<file path="src/rtl/nn_fixed_pkg.sv">
// nn_fixed_pkg -- shared fixed-point definitions for the neuron datapath.
//   TOTAL_BITS_DEF / FRACTION_BITS_DEF : default word format (Q4.12).
//   sat_max_f / sat_min_f               : two's-complement limits of a w-bit word.
//   SAT_MAX_DEF / SAT_MIN_DEF           : limits at the default width (0x7FFF / 0x8000).
//   acc_state_t                         : neuron accumulator state encoding.
package nn_fixed_pkg;

    localparam int TOTAL_BITS_DEF    = 16;
    localparam int FRACTION_BITS_DEF = 12;

    function automatic longint sat_max_f(input int w);
        return (longint'(1) <<< (w - 1)) - 1;
    endfunction

    function automatic longint sat_min_f(input int w);
        return -(longint'(1) <<< (w - 1));
    endfunction

    localparam longint SAT_MAX_DEF = sat_max_f(TOTAL_BITS_DEF);
    localparam longint SAT_MIN_DEF = sat_min_f(TOTAL_BITS_DEF);

    typedef enum logic [1:0] {
        ST_IDLE = 2'd0,
        ST_ACC  = 2'd1,
        ST_OUT  = 2'd2
    } acc_state_t;

endpackage

</file>
<file path="src/rtl/acc_saturate.sv">
// acc_saturate -- combinational clamp of a wide accumulator to a TOTAL_BITS word.
// Ports:
//   i_acc  [ACC_W]      signed accumulator value
//   o_word [TOTAL_BITS] value clamped to [SAT_MIN, SAT_MAX]
//   o_sat               high when clamping changed the value
module acc_saturate
    import nn_fixed_pkg::*;
#(
    parameter int     TOTAL_BITS = TOTAL_BITS_DEF,
    parameter int     ACC_W      = TOTAL_BITS_DEF + 4,
    parameter longint SAT_MAX    = SAT_MAX_DEF,
    parameter longint SAT_MIN    = SAT_MIN_DEF
) (
    input  logic signed [ACC_W-1:0]      i_acc,
    output logic signed [TOTAL_BITS-1:0] o_word,
    output logic                         o_sat
);

    localparam logic signed [TOTAL_BITS-1:0] W_MAX = TOTAL_BITS'(SAT_MAX);
    localparam logic signed [TOTAL_BITS-1:0] W_MIN = TOTAL_BITS'(SAT_MIN);

    // The value fits in TOTAL_BITS exactly when every bit from the word's
    // sign bit upward is a copy of that sign bit.
    logic [ACC_W-TOTAL_BITS:0] w_hi;
    logic                      w_in_range;

    assign w_hi       = i_acc[ACC_W-1:TOTAL_BITS-1];
    assign w_in_range = (&w_hi) | ~(|w_hi);

    always_comb begin
        o_sat  = ~w_in_range;
        o_word = i_acc[TOTAL_BITS-1:0];
        if (!w_in_range) begin
            o_word = i_acc[ACC_W-1] ? W_MIN : W_MAX;
        end
    end

endmodule

</file>
<file path="src/rtl/neuron_accumulator.sv">
// neuron_accumulator -- sums a bias plus LEN fixed-point products and emits
// one saturated result per neuron over a valid/ready handshake.
// Ports:
//   clk, rst_n            clock, asynchronous active-low reset
//   start, bias           begin a neuron (accepted in IDLE only), load bias
//   in_valid/in_ready     product handshake; in_data product, in_ovf its overflow flag
//   out_valid/out_ready   result handshake; out_data saturated sum, out_sat flag
//   busy                  high whenever not IDLE
// Build option: define NEURON_ACC_RELU_EN to clamp negative results to 0
// (out_sat still reflects saturation before the clamp).
module neuron_accumulator
    import nn_fixed_pkg::*;
#(
    parameter int TOTAL_BITS    = TOTAL_BITS_DEF,
    parameter int FRACTION_BITS = FRACTION_BITS_DEF,
    parameter int LEN           = 8,
    parameter int GUARD_BITS    = 4
) (
    input  logic                  clk,
    input  logic                  rst_n,
    input  logic                  start,
    input  logic [TOTAL_BITS-1:0] bias,
    input  logic                  in_valid,
    output logic                  in_ready,
    input  logic [TOTAL_BITS-1:0] in_data,
    input  logic                  in_ovf,
    output logic                  out_valid,
    input  logic                  out_ready,
    output logic [TOTAL_BITS-1:0] out_data,
    output logic                  out_sat,
    output logic                  busy
);

    localparam int ACC_W = TOTAL_BITS + GUARD_BITS;
    localparam int CNT_W = 8;

    if (LEN < 1 || LEN > 255) begin : g_bad_len
        $error("neuron_accumulator: LEN must be in 1..255");
    end
    if (GUARD_BITS < $clog2(LEN + 1)) begin : g_bad_guard
        $error("neuron_accumulator: GUARD_BITS too small for LEN");
    end
    if (FRACTION_BITS > TOTAL_BITS - 1) begin : g_bad_frac
        $error("neuron_accumulator: FRACTION_BITS exceeds word width");
    end

    acc_state_t r_state;
    acc_state_t w_state_nxt;

    logic signed [ACC_W-1:0]      r_acc;
    logic        [CNT_W-1:0]      r_cnt;
    logic                         r_ovf;
    logic        [TOTAL_BITS-1:0] r_out_data;
    logic                         r_out_sat;

    logic                         w_load;
    logic                         w_xfer;
    logic                         w_last;
    logic signed [ACC_W-1:0]      w_acc_sum;
    logic signed [TOTAL_BITS-1:0] w_sat_word;
    logic                         w_sat_flag;
    logic        [TOTAL_BITS-1:0] w_out_word;

    // Decoded from the state register rather than in_ready so the handshake
    // does not loop back through the FSM output logic.
    assign w_load    = (r_state == ST_IDLE) & start;
    assign w_xfer    = (r_state == ST_ACC) & in_valid;
    assign w_last    = (r_cnt == CNT_W'(LEN - 1));
    assign w_acc_sum = r_acc + $signed({{GUARD_BITS{in_data[TOTAL_BITS-1]}}, in_data});

    // The result is clamped from the sum that includes the final product, so
    // out_data is ready the cycle the block enters OUT.
    acc_saturate #(
        .TOTAL_BITS (TOTAL_BITS),
        .ACC_W      (ACC_W),
        .SAT_MAX    (sat_max_f(TOTAL_BITS)),
        .SAT_MIN    (sat_min_f(TOTAL_BITS))
    ) u_sat (
        .i_acc  (w_acc_sum),
        .o_word (w_sat_word),
        .o_sat  (w_sat_flag)
    );

`ifdef NEURON_ACC_RELU_EN
    assign w_out_word = w_sat_word[TOTAL_BITS-1] ? '0 : w_sat_word;
`else
    assign w_out_word = w_sat_word;
`endif

    always_ff @(posedge clk or negedge rst_n) begin
        if (!rst_n) begin
            r_state <= ST_IDLE;
        end else begin
            r_state <= w_state_nxt;
        end
    end

    always_comb begin
        w_state_nxt = r_state;
        in_ready    = 1'b0;
        out_valid   = 1'b0;
        busy        = 1'b1;
        case (r_state)
            ST_IDLE: begin
                busy = 1'b0;
                if (start) begin
                    w_state_nxt = ST_ACC;
                end
            end
            ST_ACC: begin
                in_ready = 1'b1;
                if (w_xfer && w_last) begin
                    w_state_nxt = ST_OUT;
                end
            end
            ST_OUT: begin
                out_valid = 1'b1;
                if (out_ready) begin
                    w_state_nxt = ST_IDLE;
                end
            end
            default: begin
                w_state_nxt = ST_IDLE;
            end
        endcase
    end

    always_ff @(posedge clk or negedge rst_n) begin
        if (!rst_n) begin
            r_acc      <= '0;
            r_cnt      <= '0;
            r_ovf      <= 1'b0;
            r_out_data <= '0;
            r_out_sat  <= 1'b0;
        end else if (w_load) begin
            r_acc <= $signed({{GUARD_BITS{bias[TOTAL_BITS-1]}}, bias});
            r_cnt <= '0;
            r_ovf <= 1'b0;
        end else if (w_xfer) begin
            r_acc <= w_acc_sum;
            r_cnt <= r_cnt + 1'b1;
            r_ovf <= r_ovf | in_ovf;
            if (w_last) begin
                r_out_data <= w_out_word;
                r_out_sat  <= w_sat_flag | r_ovf | in_ovf;
            end
        end
    end

    assign out_data = r_out_data;
    assign out_sat  = r_out_sat;

endmodule

</file>
<file path="config.mk">
export PLATFORM = asap7
export DESIGN_NAME = neuron_accumulator
export DESIGN_NICKNAME = d
export VERILOG_FILES = /design/src/rtl/nn_fixed_pkg.sv /design/src/rtl/acc_saturate.sv /design/src/rtl/neuron_accumulator.sv
export SDC_FILE = /design/constraint.sdc
export NUM_CORES = 1
export LEC_CHECK = 0
export CORE_MARGIN = 1
export CORE_UTILIZATION = 49
export CORNER = TC
export DETAILED_ROUTE_END_ITERATION = 16
export DONT_BUFFER_PORTS = 1
export PLACE_DENSITY = 0.66
export SYNTH_ARGS = -nofsm -noshare
export SYNTH_HDL_FRONTEND = slang
export SYNTH_SLANG_ARGS = --single-unit
</file>
<file path="constraint.sdc">
# times in ps, capacitances in fF
create_clock -name clk -period 660 [get_ports clk]
set_input_delay 0 -clock clk [delete_from_list [all_inputs] [get_ports clk]]
set_output_delay 0 -clock clk [all_outputs]
set_load 5 [all_outputs]
</file>
======== After elaboration in Yosys (flattened, before gate mapping) ========
Cells that the tools add are included.
operators by class
  reduce and logical (&&, ||, !) cells .... 7
  bitwise logic cells ..................... 9
  add/sub/neg operators ................... 2
  multiplexer cells ....................... 15
  eq/ne operators ......................... 6
operators with widths
  cell                                                                     number
  20-bit 2-to-1 mux                                                        2
  16-bit 2-to-1 mux                                                        2
  20-bit by 16-bit adder with 20-bit output                                1
  8-bit 2-to-1 mux                                                         2
  8-bit by 1-bit adder with 8-bit output, second input constant            1
  8-bit by 3-bit == test with 1-bit output, second input constant          1
  2-bit 2-to-1 mux                                                         3
  2-bit case mux with 3 select lines                                       1
  3-bit AND reduction                                                      2
  1-bit 2-to-1 mux                                                         5
  5-bit AND reduction                                                      1
  5-bit OR reduction                                                       1
  2-bit inequality test, second input constant                             2
  1-bit bitwise OR                                                         4
  1-bit inverter                                                           3
  1-bit bitwise AND                                                        2
  2-bit by 1-bit == test with 1-bit output, second input constant          1
  2-bit == test, second input constant                                     1
  2-bit zero test                                                          1
  2-bit by 1-bit inequality test with 1-bit output, second input constant  1
  2-bit nonzero test                                                       1
  1-bit logical AND                                                        1
storage, ports and cells
  bits in registers ....................... 48
  output and inout bits ................... 20

======== Longest topological paths before layout ========
Gate-level depths: netlist (run 1).
  word-level depth ........................ 7
  gate-level depth with buffers ........... 15

======== By module ========
A second synthesis (run 1) with hierarchy kept.
unflattened totals
  cells, all modules ...................... 451
  area total of the unflattened synthesis .. 58.247 sq um
by module, submodules not included
  module              area each (sq um)  cells an instance  instances
  neuron_accumulator  52.809             391                1
  acc_saturate        5.438              60                 1

======== Worst setup path before layout (run 1) ========
No wires, ideal clock.
  path kind ............................... register -> register
  start ................................... register r_acc[0]
  end ..................................... register r_out_data[11], in the netlist out_data[11]
  path slack .............................. 223.3 ps
  setup time .............................. 8.7 ps
  data arrival time ....................... 428.0 ps
  stages on the path, launching flop included .. 16
  clock period less this slack ............ 436.7 ps
  path through ............................ DFFASRHQNx1 > INVx1 > NAND2x1 > INVx1 > FAx1 > INVx1 > MAJx2 > MAJx2 > AO21x1 > AO21x1 > AO221x1 > XNOR2x2 > OR3x1 > AND2x4 > BUFx6f > AO221x1
between the ends
  longest elaborated chain between the ends .. 5
ends and longest elaborated chain
  element                                        line                       RTL
  start, declared                                neuron_accumulator.sv:50   logic signed [ACC_W-1:0] r_acc;
  start signal, assigned                         neuron_accumulator.sv:136  r_acc <= $signed({{GUARD_BITS{bias[TOTAL_BITS-1]}}, bias});
  start signal, assigned                         neuron_accumulator.sv:140  r_acc <= w_acc_sum;
  20-bit by 16-bit adder with 20-bit output (*)  neuron_accumulator.sv:69   assign w_acc_sum = r_acc + $signed({{GUARD_BITS{in_data[TOTAL_BITS-1]}}, in_data});
  5-bit OR reduction                             acc_saturate.sv:28         assign w_in_range = (&w_hi) | ~(|w_hi);
  1-bit inverter                                 acc_saturate.sv:28
  1-bit bitwise OR                               acc_saturate.sv:28
  16-bit 2-to-1 mux (*)                          acc_saturate.sv:33         if (!w_in_range) begin
  end signal, assigned                           neuron_accumulator.sv:144  r_out_data <= w_out_word;
  end, declared                                  neuron_accumulator.sv:53   logic [TOTAL_BITS-1:0] r_out_data;
Every way passes the cells marked *; elsewhere a longest branch is shown, timed or not.
A chain may end at the register's enable or synchronous reset.

======== Worst setup path in the final report (run 1) ========
  start ................................... register r_acc[0]
  end ..................................... register r_out_sat, in the netlist out_sat
between the ends
  longest elaborated chain between the ends .. 7
ends and longest elaborated chain
  element                                        line                       RTL
  20-bit by 16-bit adder with 20-bit output (*)  neuron_accumulator.sv:69
  5-bit OR reduction                             acc_saturate.sv:28
  1-bit inverter                                 acc_saturate.sv:28
  1-bit bitwise OR (*)                           acc_saturate.sv:28
  1-bit inverter (*)                             acc_saturate.sv:31         o_sat = ~w_in_range;
  1-bit bitwise OR (*) (2 in series)             neuron_accumulator.sv:145  r_out_sat <= w_sat_flag | r_ovf | in_ovf;
  end signal, assigned                           neuron_accumulator.sv:145
  end, declared                                  neuron_accumulator.sv:54   logic r_out_sat;
Marks and branches as above.

==> metrics.log, run 1 <==
[metrics] num rows: 36
[metrics] unique cell type count in the Yosys netlist: 40
[metrics] # IOs: 58
[metrics] width of the die: 12.0 µm
[metrics] area of the mapped netlist: 49.3 µm²
[metrics] Max-cap violations: 0
[metrics] aggregate negative setup slack: 0 ps
[metrics] class of the tightest hold or removal check: in2reg
[metrics] detailed-route vias per instance: 7.01
[metrics] fin. max-slew vios: 0
[metrics] sequential fraction of the synthesis area: 0.369
[metrics] Residual DRC: 0
[metrics] commonest register cell after synthesis: DFFASRHQNx1
[metrics] violation count after the first detailed-route iteration: 119
[metrics] wire length of the first global-routing pass: 1.80 mm
[metrics] number of cells in the finished layout apart from fillers: 546
[metrics] area leader, netlist: DFFASRHQNx1
[metrics] Core Box Area: 97.1 µm²
[metrics] crit path kind: reg2reg
[metrics] H-tree levels: 2
[metrics] most area-consuming cells after synthesis: DFFASRHQNx1 (37%), AO21x1 (6.9%), AO22x1 (5.9%), AO221x1 (5.6%), XNOR2x2 (5.5%)
[metrics] buffer cell driving the clock tree root: BUFx2
[metrics] slew at the pin closest to its max-slew limit: 170 ps
[metrics] maximum clock frequency: 2050 MHz
[metrics] fin crit share: 0.739
[metrics] RSZ-0062 raised after global routing: false
[metrics] Worst slew margin: 0.469
[metrics] fill cell count: 587
[metrics] pin count of the biggest net entering global routing: 30
[metrics] Max Buffers Root-to-Sink: 2
[metrics] NumNets Final: 513
[metrics] power after layout: 610 µW
[metrics] die height: 12.0 µm
[metrics] Critical Path Start Type: flip-flop
[metrics] GRT Residual Overflow: 0
[metrics] IR drop worst, VDD: 0.00323 V
[metrics] post-synthesis average cell area: 0.142 µm²
[metrics] post-CTS repair timing setup buffer count: 0
[metrics] Arrival @ worst endpoint: 534 ps
[metrics] dominant cell by count in the synthesized netlist: DFFASRHQNx1
[metrics] minimum hold slack: 1.93 ps
[metrics] Finish-stage setup viols: 0
[metrics] Synth Warn #: 1
[metrics] final-report hold violation count: 0
[metrics] post-synthesis async set-or-reset flop share: 1.00
[metrics] initial standard-cell utilization of the core: 0.508
[metrics] GRT Util Overall: 0.0952
[metrics] clock skew after layout: 8.03 ps
[metrics] detailed-route wire length: 1.12 mm
[metrics] clock edge transition at the registers on the reported setup and hold paths: 47 ps
[metrics] Crit-path slowest cell: DFFASRHQNx1
[metrics] share of layout cells above drive strength 1: 0.384
[metrics] vias in the first global route: 3708
[metrics] Total Die Area: 145 µm²
[metrics] number of sinks on the clock net: 48
[metrics] routability congestion estimate from global placement: 0.554
[metrics] clock network latency to the later pin of the worst-skew pair: 59 ps
[metrics] Critical Path End Type: flip-flop
[metrics] maximum net fanout on the critical path: 4
[metrics] result of the run: complete, no violations
[metrics] fraction of synthesized cell area taken by the top area cell type: 0.369
[metrics] required time of the worst setup path: 706 ps
[metrics] half-perimeter wire length of the detailed placement result: 778 µm
[metrics] TritonCTS clock tree: done
[metrics] end-of-flow core utilization: 0.611
[metrics] detailed-route wire length per cell: 2.05 µm
[metrics] Initial DRT Pass Iterations: 4
[metrics] number of nets with antenna violations after detailed routing: 0
[metrics] most frequent cell on the critical path: INVx1
[metrics] most used standard cells in the synthesized netlist: DFFASRHQNx1 (48), INVx1 (46), AO21x1 (39), AND2x2 (22), AO22x1 (22)
[metrics] synthesized instance count: 347
[metrics] layout-stage area growth over the synthesis result: 20.4%
[metrics] number of synthesized register bits: 48
[metrics] routed vias: 3825
[metrics] cell leakage power: 0.0384 µW
[metrics] power density cells: 10300 nW/µm²
[metrics] Min Clock Period, post-route: 487 ps
[metrics] antenna cell count: 0
[metrics] DP Cell Count: 455
[metrics] longest individual stage delay on the worst path: 70 ps
[metrics] number of clock buffers inserted by TritonCTS: 5
[metrics] chain of cells forming the critical path: INVx1, NAND2x1, INVx1, FAx1, INVx1, MAJx2, MAJx2, AO21x1, AO21x1, AO221x1, XNOR2x2, OA31x2, NOR3x1, BUFx2, AOI22x1, BUFx2
[metrics] count of port buffers added during placement: 0
through the flow:
stage / area, µm² / setup WS, ps
floorplan: 51.3 / 223
global placement: 52.5 / 206
detailed placement: 52.5 / 197
CTS: 59.3 / 176
global route: 59.3 / 156
finish: 59.3 / 173
worst paths after layout:
check | slack [ps] | startpoint | to | depth (start not counted)
worst max-delay path | 173 | r_acc[0]$_DFFE_PN0P_ | out_sat$_DFFE_PN0P_ | 16
worst min-delay path | 2 | bias[15] | r_acc[19]$_DFFE_PN0P_ | 4
worst max register to register | 173 | r_acc[0]$_DFFE_PN0P_ | out_sat$_DFFE_PN0P_ | 16
worst min register to register | 57 | out_data[15]$_DFFE_PN0P_ | out_data[15]$_DFFE_PN0P_ | 1
max in group asynchronous | 551 | rst_n | r_acc[16]$_DFFE_PN0P_ | 5
min in group asynchronous | 6 | rst_n | r_acc[14]$_DFFE_PN0P_ | 4
cell usage in the layout (no fill, tap or decap), types with 7 or more instances in the layout:
cell type	netlist	layout
BUFx2	9	89
OR3x1	8	8
AND2x2	22	22
AND3x1	16	16
AO21x1	39	39
TIEHIx1	1	48
NAND2x1	8	8
XNOR2x1	7	7
XNOR2x2	17	17
DFFASRHQNx1	48	48
XOR2x2	15	15
OA211x2	7	7
INVx1	46	46
AO22x1	22	22
AO221x1	19	19
AO32x1	8	8
OR2x2	11	11
layer usage:
layer | wire length, µm | share of wire | up-vias | track usage
M6 | 0 | 0 | 0 | 0
M7 | 0 | 0 | - | 0
M5 | 32 | 0.029 | 0 | 0.0208
M2 | 412 | 0.37 | 2144 | 0.219
M1 | - | - | 1421 | -
M4 | 116 | 0.10 | 30 | 0.0285
M3 | 557 | 0.50 | 230 | 0.196
flip-flops by register name, indices dropped and copies added, names as in the netlist:
register and count:
r_state 2, r_acc 20, out_data 16, r_cnt 8
r_ovf 1, out_sat 1
what timing repair did:
item / CTS / global route
endpoints found under the hold margin: 90 / 0
gates resized for setup: 0 / 0
hold buffers: 84 / 0
report_power, final:
group	switching [µW]	leakage [µW]	total, µW	internal [µW]
sequential	28.1	0.00811	161	133
combinational	197	0.0296	407	210
clock	28.3	0.000708	42.2	13.9
total	254	0.0384	610	357
worst max-delay path, delay by kind of cell (launching register included):
| kind | cells | cell delay (ps) |
|---|---|---|
| xor gates and xnor gates | 1 | 36 |
| and+or+nand+nor | 2 | 38 |
| DFF | 1 | 70 |
| adders and majority gates | 3 | 92 |
| AOI/OAI and AO/OA | 5 | 142 |
| buffers and inverters | 5 | 97 |
logic make-up after synthesis:
kind of cell,after synthesis,share of synthesized area
AO/OA/AOI/OAI,118,0.282
AND/OR/NAND/NOR,77,0.142
flip-flops,48,0.369
XOR/XNOR,39,0.129
other,1,0.000888
buffers and inverters,59,0.0615
adder cells (fa/ha/maj),5,0.0148
layout make-up:
cell class | count | area (µm²) | area share
repair buffers | 84 | 6.12 | 0.103
well taps | 72 | 2.10 | 0.0354
clock buffers | 6 | 0.539 | 0.00910
clock inverters | 1 | 0.102 | 0.00172
inverters | 48 | 2.14 | 0.0361
flip-flops and latches | 48 | 18.2 | 0.307
multi-input cells | 239 | 28.0 | 0.472
tie cells | 48 | 2.10 | 0.0354
No activity file was read; power rests on OpenSTA's default activity.
==> run 2: changes to the inputs <==
--- a/config.mk
+++ b/config.mk
@@ -5,12 +5,13 @@
 export SDC_FILE = /design/constraint.sdc
 export NUM_CORES = 1
 export LEC_CHECK = 0
+export ABC_AREA = 1
 export CORE_MARGIN = 1
 export CORE_UTILIZATION = 49
 export CORNER = TC
 export DETAILED_ROUTE_END_ITERATION = 16
 export DONT_BUFFER_PORTS = 1
-export PLACE_DENSITY = 0.66
+export PLACE_DENSITY = 0.69
 export SYNTH_ARGS = -nofsm -noshare
 export SYNTH_HDL_FRONTEND = slang
 export SYNTH_SLANG_ARGS = --single-unit
==> constraint.sdc (replaced) <==
# times in ps, capacitances in fF
create_clock -name clk -period 420 [get_ports clk]
set_input_delay 0 -clock clk [delete_from_list [all_inputs] [get_ports clk]]
set_output_delay 0 -clock clk [all_outputs]
set_load 5 [all_outputs]
==> run 2 against run 1 <==
Against the previous run: fmax grew 22%; largest power group unchanged; cell area grew 19%; critical path type unchanged; clock skew shrank 3.7 ps; setup slack lost 150 ps; routed wire length grew 11%; largest cell class unchanged; sequential power grew 78%; register-to-register slack lost 150 ps.
==> metrics.log, run 2 <==
[metrics] Max Buffers Root-to-Sink: 2 (unchanged)
[metrics] width of the die: 12.9 µm (was 12.0 µm)
[metrics] layout-stage area growth over the synthesis result: 21.7% (was 20.4%)
[metrics] result of the run: complete, no violations (unchanged)
[metrics] area taken by flip-flops and latches: 18.2 µm² (unchanged)
[metrics] detailed-route wire length: 1.24 mm (was 1.12 mm)
[metrics] most used standard cells in the synthesized netlist: INVx1 (92), NOR2x1 (52), DFFASRHQNx1 (48), OAI21x1 (43), AOI21x1 (41) (was DFFASRHQNx1 (48), INVx1 (46), AO21x1 (39), AND2x2 (22), AO22x1 (22))
[metrics] number of nets with antenna violations after detailed routing: 0 (unchanged)
[metrics] initial standard-cell utilization of the core: 0.496 (was 0.508)
[metrics] net switching power figure: 606 µW (was 254 µW)
[metrics] Total Die Area: 166 µm² (was 145 µm²)
[metrics] share of layout cells above drive strength 1: 0.329 (was 0.384)
[metrics] count of port buffers added during placement: 0 (unchanged)
[metrics] NumNets Final: 658 (was 513)
[metrics] final-report hold violation count: 0 (unchanged)
[metrics] clock network latency to the later pin of the worst-skew pair: 59 ps (about the same)
[metrics] end-of-flow core utilization: 0.604 (was 0.611)
[metrics] Max-cap violations: 0 (unchanged)
[metrics] complex-gate fraction of the synthesized area: 0.261 (was 0.282)
[metrics] DP Cell Count: 590 (was 455)
[metrics] PostCTS Resize Cnt: 0 (unchanged)
[metrics] number of clock buffers inserted by TritonCTS: 5 (unchanged)
[metrics] violation count after the first detailed-route iteration: 70 (was 119)
[metrics] worst setup slack for register-to-register paths: 19 ps (was 173 ps)
[metrics] area leader, netlist: DFFASRHQNx1 (unchanged)
[metrics] Worst Path Buf+Inv: 4 (was 5)
[metrics] fin. max-slew vios: 0 (unchanged)
[metrics] Finish-stage setup viols: 0 (unchanged)
[metrics] Synth Warn #: 1 (unchanged)
[metrics] clock skew after layout: 4.34 ps (was 8.03 ps)
[metrics] power density cells: 17600 nW/µm² (was 10300 nW/µm²)
[metrics] Sw Share: 0.486 (was 0.415)
[metrics] IR drop worst, VDD: 0.00799 V (was 0.00323 V)
[metrics] Residual DRC: 0 (unchanged)
[metrics] buffer cell driving the clock tree root: BUFx4 (was BUFx2)
[metrics] largest register by flop count: r_acc (unchanged)
[metrics] fraction of synthesized cell area taken by the top area cell type: 0.313 (was 0.369)
[metrics] required time of the worst setup path: 461 ps (was 706 ps)
[metrics] number of sinks on the clock net: 48 (unchanged)
[metrics] pin count of the biggest net entering global routing: 45 (was 30)
[metrics] Initial DRT Pass Iterations: 3 (was 4)
[metrics] number of logic stages on the critical path including buffering: 16 (unchanged)
[metrics] half-perimeter wire length of the detailed placement result: 904 µm (was 778 µm)
[metrics] commonest register cell after synthesis: DFFASRHQNx1 (unchanged)
[metrics] total area of multi-input combinational cells: 34.5 µm² (was 28.0 µm²)
[metrics] post-synthesis average cell area: 0.125 µm² (was 0.142 µm²)
[metrics] family of cells with the greatest summed delay on the critical path: buffers and inverters (was compound AO/OA/AOI/OAI gates)
[metrics] Crit-path slowest cell: DFFASRHQNx1 (unchanged)
[metrics] area of the mapped netlist: 58.2 µm² (was 49.3 µm²)
[metrics] Critical Path End Type: flip-flop (unchanged)
[metrics] vias in the first global route: 4217 (was 3708)
[metrics] detailed-route wire length per cell: 1.77 µm (was 2.05 µm)
[metrics] detailed-route vias per instance: 6.28 (was 7.01)
[metrics] Arrival @ worst endpoint: 442 ps (was 534 ps)
[metrics] wire length of the first global-routing pass: 1.99 mm (was 1.80 mm)
[metrics] # IOs: 58 (unchanged)
[metrics] final design instance area without fill: 70.8 µm² (was 59.3 µm²)
[metrics] cell leakage power: 0.0475 µW (was 0.0384 µW)
[metrics] DP Area: 62.3 µm² (was 52.5 µm²)
[metrics] area fraction in and, or, nand and nor cells after synthesis: 0.218 (was 0.142)
[metrics] Worst slew margin: 0.347 (was 0.469)
[metrics] arithmetic-cell share of the synthesized area counting full adders, half adders and majority gates: 0.00577 (was 0.0148)
[metrics] RSZ-0062 raised after global routing: false (unchanged)
[metrics] fill cell count: 643 (was 587)
[metrics] die height: 12.9 µm (was 12.0 µm)
[metrics] most area-consuming cells after synthesis: DFFASRHQNx1 (31%), OAI21x1 (8.6%), AOI21x1 (8.2%), NOR2x1 (7.8%), INVx1 (6.9%) (was DFFASRHQNx1 (37%), AO21x1 (6.9%), AO22x1 (5.9%), AO221x1 (5.6%), XNOR2x2 (5.5%))
[metrics] post-synthesis async set-or-reset flop share: 1.00 (unchanged)
[metrics] slew at the pin closest to its max-slew limit: 209 ps (was 170 ps)
[metrics] antenna cell count: 0 (unchanged)
[metrics] routed vias: 4396 (was 3825)
[metrics] TritonCTS clock tree: done (unchanged)
[metrics] clock edge transition at the registers on the reported setup and hold paths: 29 ps (was 47 ps)
[metrics] GRT Util Overall: 0.0927 (was 0.0952)
[metrics] class of the tightest hold or removal check: in2reg (unchanged)
[metrics] clock network fraction of design power: 0.064 (was 0.069)
[metrics] worst reg2reg path startpoint: r_acc[0]$_DFFE_PN0P_ (unchanged)
[metrics] Min Clock Period, post-route: 401 ps (was 487 ps)
[metrics] fraction of power consumed by sequential logic: 0.229 (was 0.264)
[metrics] number of synthesized register bits: 48 (unchanged)
[metrics] Critical Path Start Type: flip-flop (unchanged)
[metrics] leading cell type in the layout, fill and taps excluded: BUFx2 (unchanged)
[metrics] aggregate negative setup slack: 0 ps (unchanged)
[metrics] num rows: 40 (was 36)
[metrics] longest individual stage delay on the worst path: 68 ps (was 70 ps)
[metrics] fin crit share: 0.955 (was 0.739)
[metrics] H-tree levels: 2 (unchanged)
[metrics] sequential fraction of the synthesis area: 0.313 (was 0.369)
[metrics] routability congestion estimate from global placement: 0.568 (was 0.554)
[metrics] Core Box Area: 117 µm² (was 97.1 µm²)
[metrics] power after layout: 1250 µW (was 610 µW)
[metrics] internal power: 641 µW (was 357 µW)
[metrics] maximum clock frequency: 2490 MHz (was 2050 MHz)
[metrics] number of cells in the finished layout apart from fillers: 700 (was 546)
[metrics] crit path kind: reg2reg (unchanged)
[metrics] largest family of logic cells by synthesized area: compound AO/OA/AOI/OAI gates (unchanged)
[metrics] maximum net fanout on the critical path: 5 (was 4)
[metrics] GRT Residual Overflow: 0 (unchanged)
[metrics] power share of the combinational group: 0.707 (was 0.667)
[metrics] synthesized instance count: 467 (was 347)
[metrics] unique cell type count in the Yosys netlist: 31 (was 40)
[metrics] Register-to-Register Path Depth: 16 (unchanged)
[metrics] XOR/XNOR share of the synthesized area: 0.108 (was 0.129)
[metrics] critical register-to-register path endpoint: out_data[9]$_DFFE_PN0P_ (was out_sat$_DFFE_PN0P_)
[metrics] max reg flops: 20 (unchanged)
[metrics] dominant cell by count in the synthesized netlist: INVx1 (was DFFASRHQNx1)
[metrics] leading cell types in the layout, fill and taps excluded: BUFx2 (98), INVx1 (92), NOR2x1 (52) (was BUFx2 (89), DFFASRHQNx1 (48), TIEHIx1 (48))
[metrics] capturing element of the worst setup path: out_data[9]$_DFFE_PN0P_ (was out_sat$_DFFE_PN0P_)
[metrics] crit path launch: r_acc[0]$_DFFE_PN0P_ (unchanged)
[metrics] chain of cells forming the critical path: INVx1, NAND2x1, INVx1, FAx1, INVx1, NAND2x1, AOI21x1, NAND2x1, AOI21x1, AOI21x1, XOR2x2, NAND2x1, NOR2x1, AOI21x1, BUFx2, OAI21x1 (was INVx1, NAND2x1, INVx1, FAx1, INVx1, MAJx2, MAJx2, AO21x1, AO21x1, AO221x1, XNOR2x2, OA31x2, NOR3x1, BUFx2, AOI22x1, BUFx2)
[run 2: changes by cell type in the layout (fill, tap and decap cells not counted), moves of 9 or more]
cell	delta
AO21x1	-24
AO22x1	-22
AOI21x1	+38
BUFx2	+9
BUFx3	+9
INVx1	+46
NAND2x1	+30
NOR2x1	+47
OAI21x1	+37
OR2x2	-9
[run 2: what timing repair did]
action                                 CTS  global route
setup buffers                            0             5
hold buffers                            96             0
endpoints found under the hold margin   87             0
setup endpoints to repair                0            16
[run 2: metal layers]
metal  vias up  global-route usage  wire length, µm
M1        1725                   -                -
M2        2421               0.212              469
M3         213               0.193              619
M4          37              0.0238              108
M5           0              0.0216               40
M6           0                   0                0
M7           -                   0                0
[run 2: power groups by stage]
| stage | registers, µW | clock network (µW) | logic [µW] |
|---|---|---|---|
| after CTS | 286 | 81.4 | 865 |
| after global placement | 288 | 0 | 782 |
| after global routing | 290 | 85.5 | 922 |
| after floorplan | 281 | 0 | 723 |
| final | 286 | 80.3 | 881 |
| after detailed placement | 289 | 0 | 787 |
[run 2: metrics by stage]
| stage | setup WS [ps] | hold slack [ps] |
|---|---|---|
| after global placement | 15.1 | -19.3 |
| after floorplan | 4.31 | -21.2 |
| after global routing | 2.10 | 0.684 |
| after detailed placement | 7.31 | -19.8 |
| final | 19.1 | 1.95 |
| after CTS | 8.47 | 0.374 |
[run 2: worst reg2reg max path, stage by stage, from the launching register on]
cell and delay [ps]:
DFFASRHQNx1 68, INVx1 25, NAND2x1 17, INVx1 16, FAx1 23, INVx1 23
NAND2x1 13, AOI21x1 18, NAND2x1 16, AOI21x1 15, AOI21x1 12, XOR2x2 41
NAND2x1 13, NOR2x1 13, AOI21x1 19, BUFx2 36, OAI21x1 16
[run 2: logic make-up after synthesis]
group,after synthesis
AND/OR/NAND/NOR,136
AO/OA/AOI/OAI,130
buffers and inverters,111
flip-flops,48
XOR/XNOR,39
adder cells (fa/ha/maj),2
other,1
[run 2: how the worst min path moves through the flow]
| stage | from | end | slack, ps | cells past startpoint |
|---|---|---|---|---|
| final | start | r_state[0]$_DFFE_PN0P_ | 2 | 4 |
| after global routing | start | r_state[0]$_DFFE_PN0P_ | 0.7 | 4 |
| after CTS | start | r_state[0]$_DFFE_PN0P_ | 0.4 | 4 |
| after detailed placement | rst_n | r_acc[14]$_DFFE_PN0P_ | -20 | 0 |
| after global placement | rst_n | r_state[1]$_DFFE_PN0P_ | -19 | 0 |
| after floorplan | rst_n | out_data[0]$_DFFE_PN0P_ | -21 | 0 |
[run 2: cell type report]
type / count / area share
multi-input cells: 307 / 0.487
flip-flops and latches: 48 / 0.257
repair buffers: 109 / 0.117
inverters: 100 / 0.0635
well taps: 80 / 0.0330
tie cells: 48 / 0.0297
clock buffers: 7 / 0.0111
clock inverters: 1 / 0.00103
==> run 3: changes to the inputs <==
--- a/config.mk
+++ b/config.mk
@@ -6,12 +6,12 @@
 export NUM_CORES = 1
 export LEC_CHECK = 0
 export ABC_AREA = 1
-export CORE_MARGIN = 1
+export CORE_MARGIN = 0.75
 export CORE_UTILIZATION = 49
 export CORNER = TC
 export DETAILED_ROUTE_END_ITERATION = 16
 export DONT_BUFFER_PORTS = 1
-export PLACE_DENSITY = 0.69
+export PLACE_DENSITY_LB_ADDON = 0.2
 export SYNTH_ARGS = -nofsm -noshare
 export SYNTH_HDL_FRONTEND = slang
 export SYNTH_SLANG_ARGS = --single-unit
==> run 3 against run 2 <==
Against the previous run: clock power down 6.0%; setup slack better by 2.1 ps; sequential power about the same; total power about the same; fmax up 0.53%; critical path depth unchanged; first-iteration DRC count up 10%; largest cell class unchanged.
==> metrics.log, run 3 (same netlist as run 2, synthesis figures left out) <==
[metrics] H-tree levels: 2 (unchanged)
[metrics] Core Box Area: 117 µm² (unchanged)
[metrics] Critical Path End Type: flip-flop (unchanged)
[metrics] power after layout: 1250 µW (about the same)
[metrics] RSZ-0062 raised after global routing: false (unchanged)
[metrics] wire length of the first global-routing pass: 2.04 mm (was 1.99 mm)
[metrics] share of layout cells above drive strength 1: 0.335 (was 0.329)
[metrics] Max-cap violations: 0 (unchanged)
[metrics] area taken by flip-flops and latches: 18.2 µm² (unchanged)
[metrics] antenna cell count: 0 (unchanged)
[metrics] maximum clock frequency: 2510 MHz (was 2490 MHz)
[metrics] routed vias: 4474 (was 4396)
[metrics] Register-to-Register Path Depth: 16 (unchanged)
[metrics] Initial DRT Pass Iterations: 4 (was 3)
[metrics] leading cell types in the layout, fill and taps excluded: BUFx2 (102), INVx1 (91), NOR2x1 (52) (was BUFx2 (98), INVx1 (92), NOR2x1 (52))
[metrics] number of cells in the finished layout apart from fillers: 704 (was 700)
[metrics] total area of multi-input combinational cells: 34.5 µm² (unchanged)
[metrics] detailed-route wire length: 1.24 mm (unchanged)
[metrics] Finish-stage setup viols: 0 (unchanged)
[metrics] clock network fraction of design power: 0.061 (was 0.064)
[metrics] number of sinks on the clock net: 48 (unchanged)
[metrics] result of the run: complete, no violations (unchanged)
[metrics] final worst setup slack: 21.2 ps (was 19.1 ps)
[metrics] critical register-to-register path endpoint: out_data[1]$_DFFE_PN0P_ (was out_data[9]$_DFFE_PN0P_)
[metrics] net switching power figure: 614 µW (was 606 µW)
[metrics] Max Buffers Root-to-Sink: 2 (unchanged)
[metrics] initial standard-cell utilization of the core: 0.496 (unchanged)
[metrics] GRT Util Overall: 0.104 (was 0.0927)
[metrics] power share of the combinational group: 0.711 (was 0.707)
[metrics] num rows: 40 (unchanged)
[metrics] IR drop worst, VDD: 0.00753 V (was 0.00799 V)
[metrics] # IOs: 58 (unchanged)
[metrics] internal power: 634 µW (was 641 µW)
[metrics] Critical Path Start Type: flip-flop (unchanged)
[metrics] die height: 12.4 µm (was 12.9 µm)
[metrics] leading cell type in the layout, fill and taps excluded: BUFx2 (unchanged)
[metrics] crit path kind: reg2reg (unchanged)
[metrics] vias in the first global route: 4385 (was 4217)
[metrics] fin. max-slew vios: 0 (unchanged)
[metrics] power density cells: 17600 nW/µm² (about the same)
[metrics] aggregate negative setup slack: 0 ps (unchanged)
[metrics] clock network latency to the later pin of the worst-skew pair: 60 ps (was 59 ps)
[metrics] Min Clock Period, post-route: 399 ps (was 401 ps)
[metrics] fill cell count: 657 (was 643)
[metrics] detailed-route vias per instance: 6.36 (was 6.28)
[metrics] violation count after the first detailed-route iteration: 77 (was 70)
[metrics] clock skew after layout: 4.75 ps (was 4.34 ps)
[metrics] Total Die Area: 154 µm² (was 166 µm²)
[metrics] fin crit share: 0.950 (was 0.955)
[metrics] detailed-route wire length per cell: 1.76 µm (was 1.77 µm)
[metrics] Arrival @ worst endpoint: 443 ps (was 442 ps)
[metrics] clock edge transition at the registers on the reported setup and hold paths: 30 ps (was 29 ps)
[metrics] routability congestion estimate from global placement: 0.569 (was 0.568)
[metrics] TritonCTS clock tree: done (unchanged)
[metrics] DP Cell Count: 590 (unchanged)
[metrics] end-of-flow core utilization: 0.605 (was 0.604)
[metrics] width of the die: 12.4 µm (was 12.9 µm)
[metrics] cell leakage power: 0.0473 µW (was 0.0475 µW)
[metrics] worst reg2reg path startpoint: r_acc[0]$_DFFE_PN0P_ (unchanged)
[metrics] max reg flops: 20 (unchanged)
[metrics] buffer cell driving the clock tree root: BUFx4 (unchanged)
[metrics] class of the tightest hold or removal check: in2async (was in2reg)
[metrics] maximum net fanout on the critical path: 13 (was 5)
[metrics] worst setup slack after placement: 9.21 ps (was 7.31 ps)
[metrics] count of port buffers added during placement: 0 (unchanged)
[metrics] Sw Share: 0.492 (was 0.486)
[metrics] number of clock buffers inserted by TritonCTS: 5 (unchanged)
[metrics] slew at the pin closest to its max-slew limit: 183 ps (was 209 ps)
[metrics] layout-stage area growth over the synthesis result: 21.9% (was 21.7%)
[metrics] fraction of power consumed by sequential logic: 0.229 (about the same)
[metrics] worst setup slack for register-to-register paths: 21 ps (was 19 ps)
[metrics] pin count of the biggest net entering global routing: 40 (was 45)
[metrics] Residual DRC: 0 (unchanged)
[metrics] GRT Residual Overflow: 0 (unchanged)
[metrics] number of nets with antenna violations after detailed routing: 0 (unchanged)
[metrics] half-perimeter wire length of the detailed placement result: 899 µm (was 904 µm)
[metrics] required time of the worst setup path: 464 ps (was 461 ps)
[metrics] NumNets Final: 662 (was 658)
[metrics] Worst slew margin: 0.429 (was 0.347)
[metrics] final-report hold violation count: 0 (unchanged)
[metrics] largest register by flop count: r_acc (unchanged)
## run 3: cell types whose count changed in the layout (fill, tap and decap cells not counted), sizes merged
| cell | delta |
|---|---|
| BUF | +2 |
| INV | +2 |
## run 3: through the flow
stage	instance area (µm²)	hold slack, ps
after floorplan	60.2	-21.2
after global placement	62.3	-19.7
after detailed placement	62.3	-19.8
after CTS	70.5	1.64
after global routing	70.9	1.54
final	70.9	2.17
## run 3: what timing repair did
item                                   4_1_cts  5_1_grt
setup endpoints to repair                    0       16
gates resized for setup                      0        1
endpoints found under the hold margin       88        0
hold buffers                               102        0
setup buffers                                0        4
## run 3: worst max path at each step
stage | end | startpoint | cells past startpoint
final | out_data[1]$_DFFE_PN0P_ | r_acc[0]$_DFFE_PN0P_ | 16
after global routing | out_data[4]$_DFFE_PN0P_ | r_acc[0]$_DFFE_PN0P_ | 16
after CTS | out_data[12]$_DFFE_PN0P_ | r_acc[0]$_DFFE_PN0P_ | 15
after detailed placement | out_data[1]$_DFFE_PN0P_ | r_acc[0]$_DFFE_PN0P_ | 15
after global placement | out_data[1]$_DFFE_PN0P_ | r_acc[0]$_DFFE_PN0P_ | 15
after floorplan | out_data[8]$_DFFE_PN0P_ | r_acc[0]$_DFFE_PN0P_ | 16
## run 3: area by class of cell
type / instances / share of cell area
multi-input combinational: 307 / 0.486
sequential: 48 / 0.257
timing repair buffer: 113 / 0.120
inverter: 100 / 0.0635
tap: 80 / 0.0329
tie: 48 / 0.0296
clock buffer: 5 / 0.00720
clock inverter: 3 / 0.00391
## run 3: power groups by stage
| stage | registers (µW) | logic [µW] | clock network, µW |
|---|---|---|---|
| 5_1_grt | 291 | 930 | 81.4 |
| 6_report | 285 | 887 | 75.5 |
| 3_3_place_gp | 289 | 784 | 0 |
| 3_5_place_dp | 290 | 790 | 0 |
| 2_1_floorplan | 281 | 723 | 0 |
| 4_1_cts | 285 | 875 | 77.1 |
## run 3: layer usage
layer / routed length (µm) / part of all wire / up-vias / global-route usage
M6: 0 / 0 / 0 / 0
M3: 634 / 0.51 / 228 / 0.225
M2: 468 / 0.38 / 2470 / 0.236
M1: - / - / 1733 / -
M4: 101 / 0.082 / 43 / 0.0250
M5: 33 / 0.027 / 0 / 0.0196
M7: 0 / 0 / - / 0
## run 3: worst max-delay path: stages (launching register included)
cell and delay (ps):
DFFASRHQNx1 71, INVx2 19, NAND2x1 14, INVx1 14, FAx1 23, INVx1 24
NAND2x1 13, AOI21x1 18, NAND2x1 15, AOI21x1 15, AOI21x1 12, XOR2x2 41
NAND2x1 13, NOR2x1 12, AOI21x1 19, BUFx6f 29, OAI21x1 19
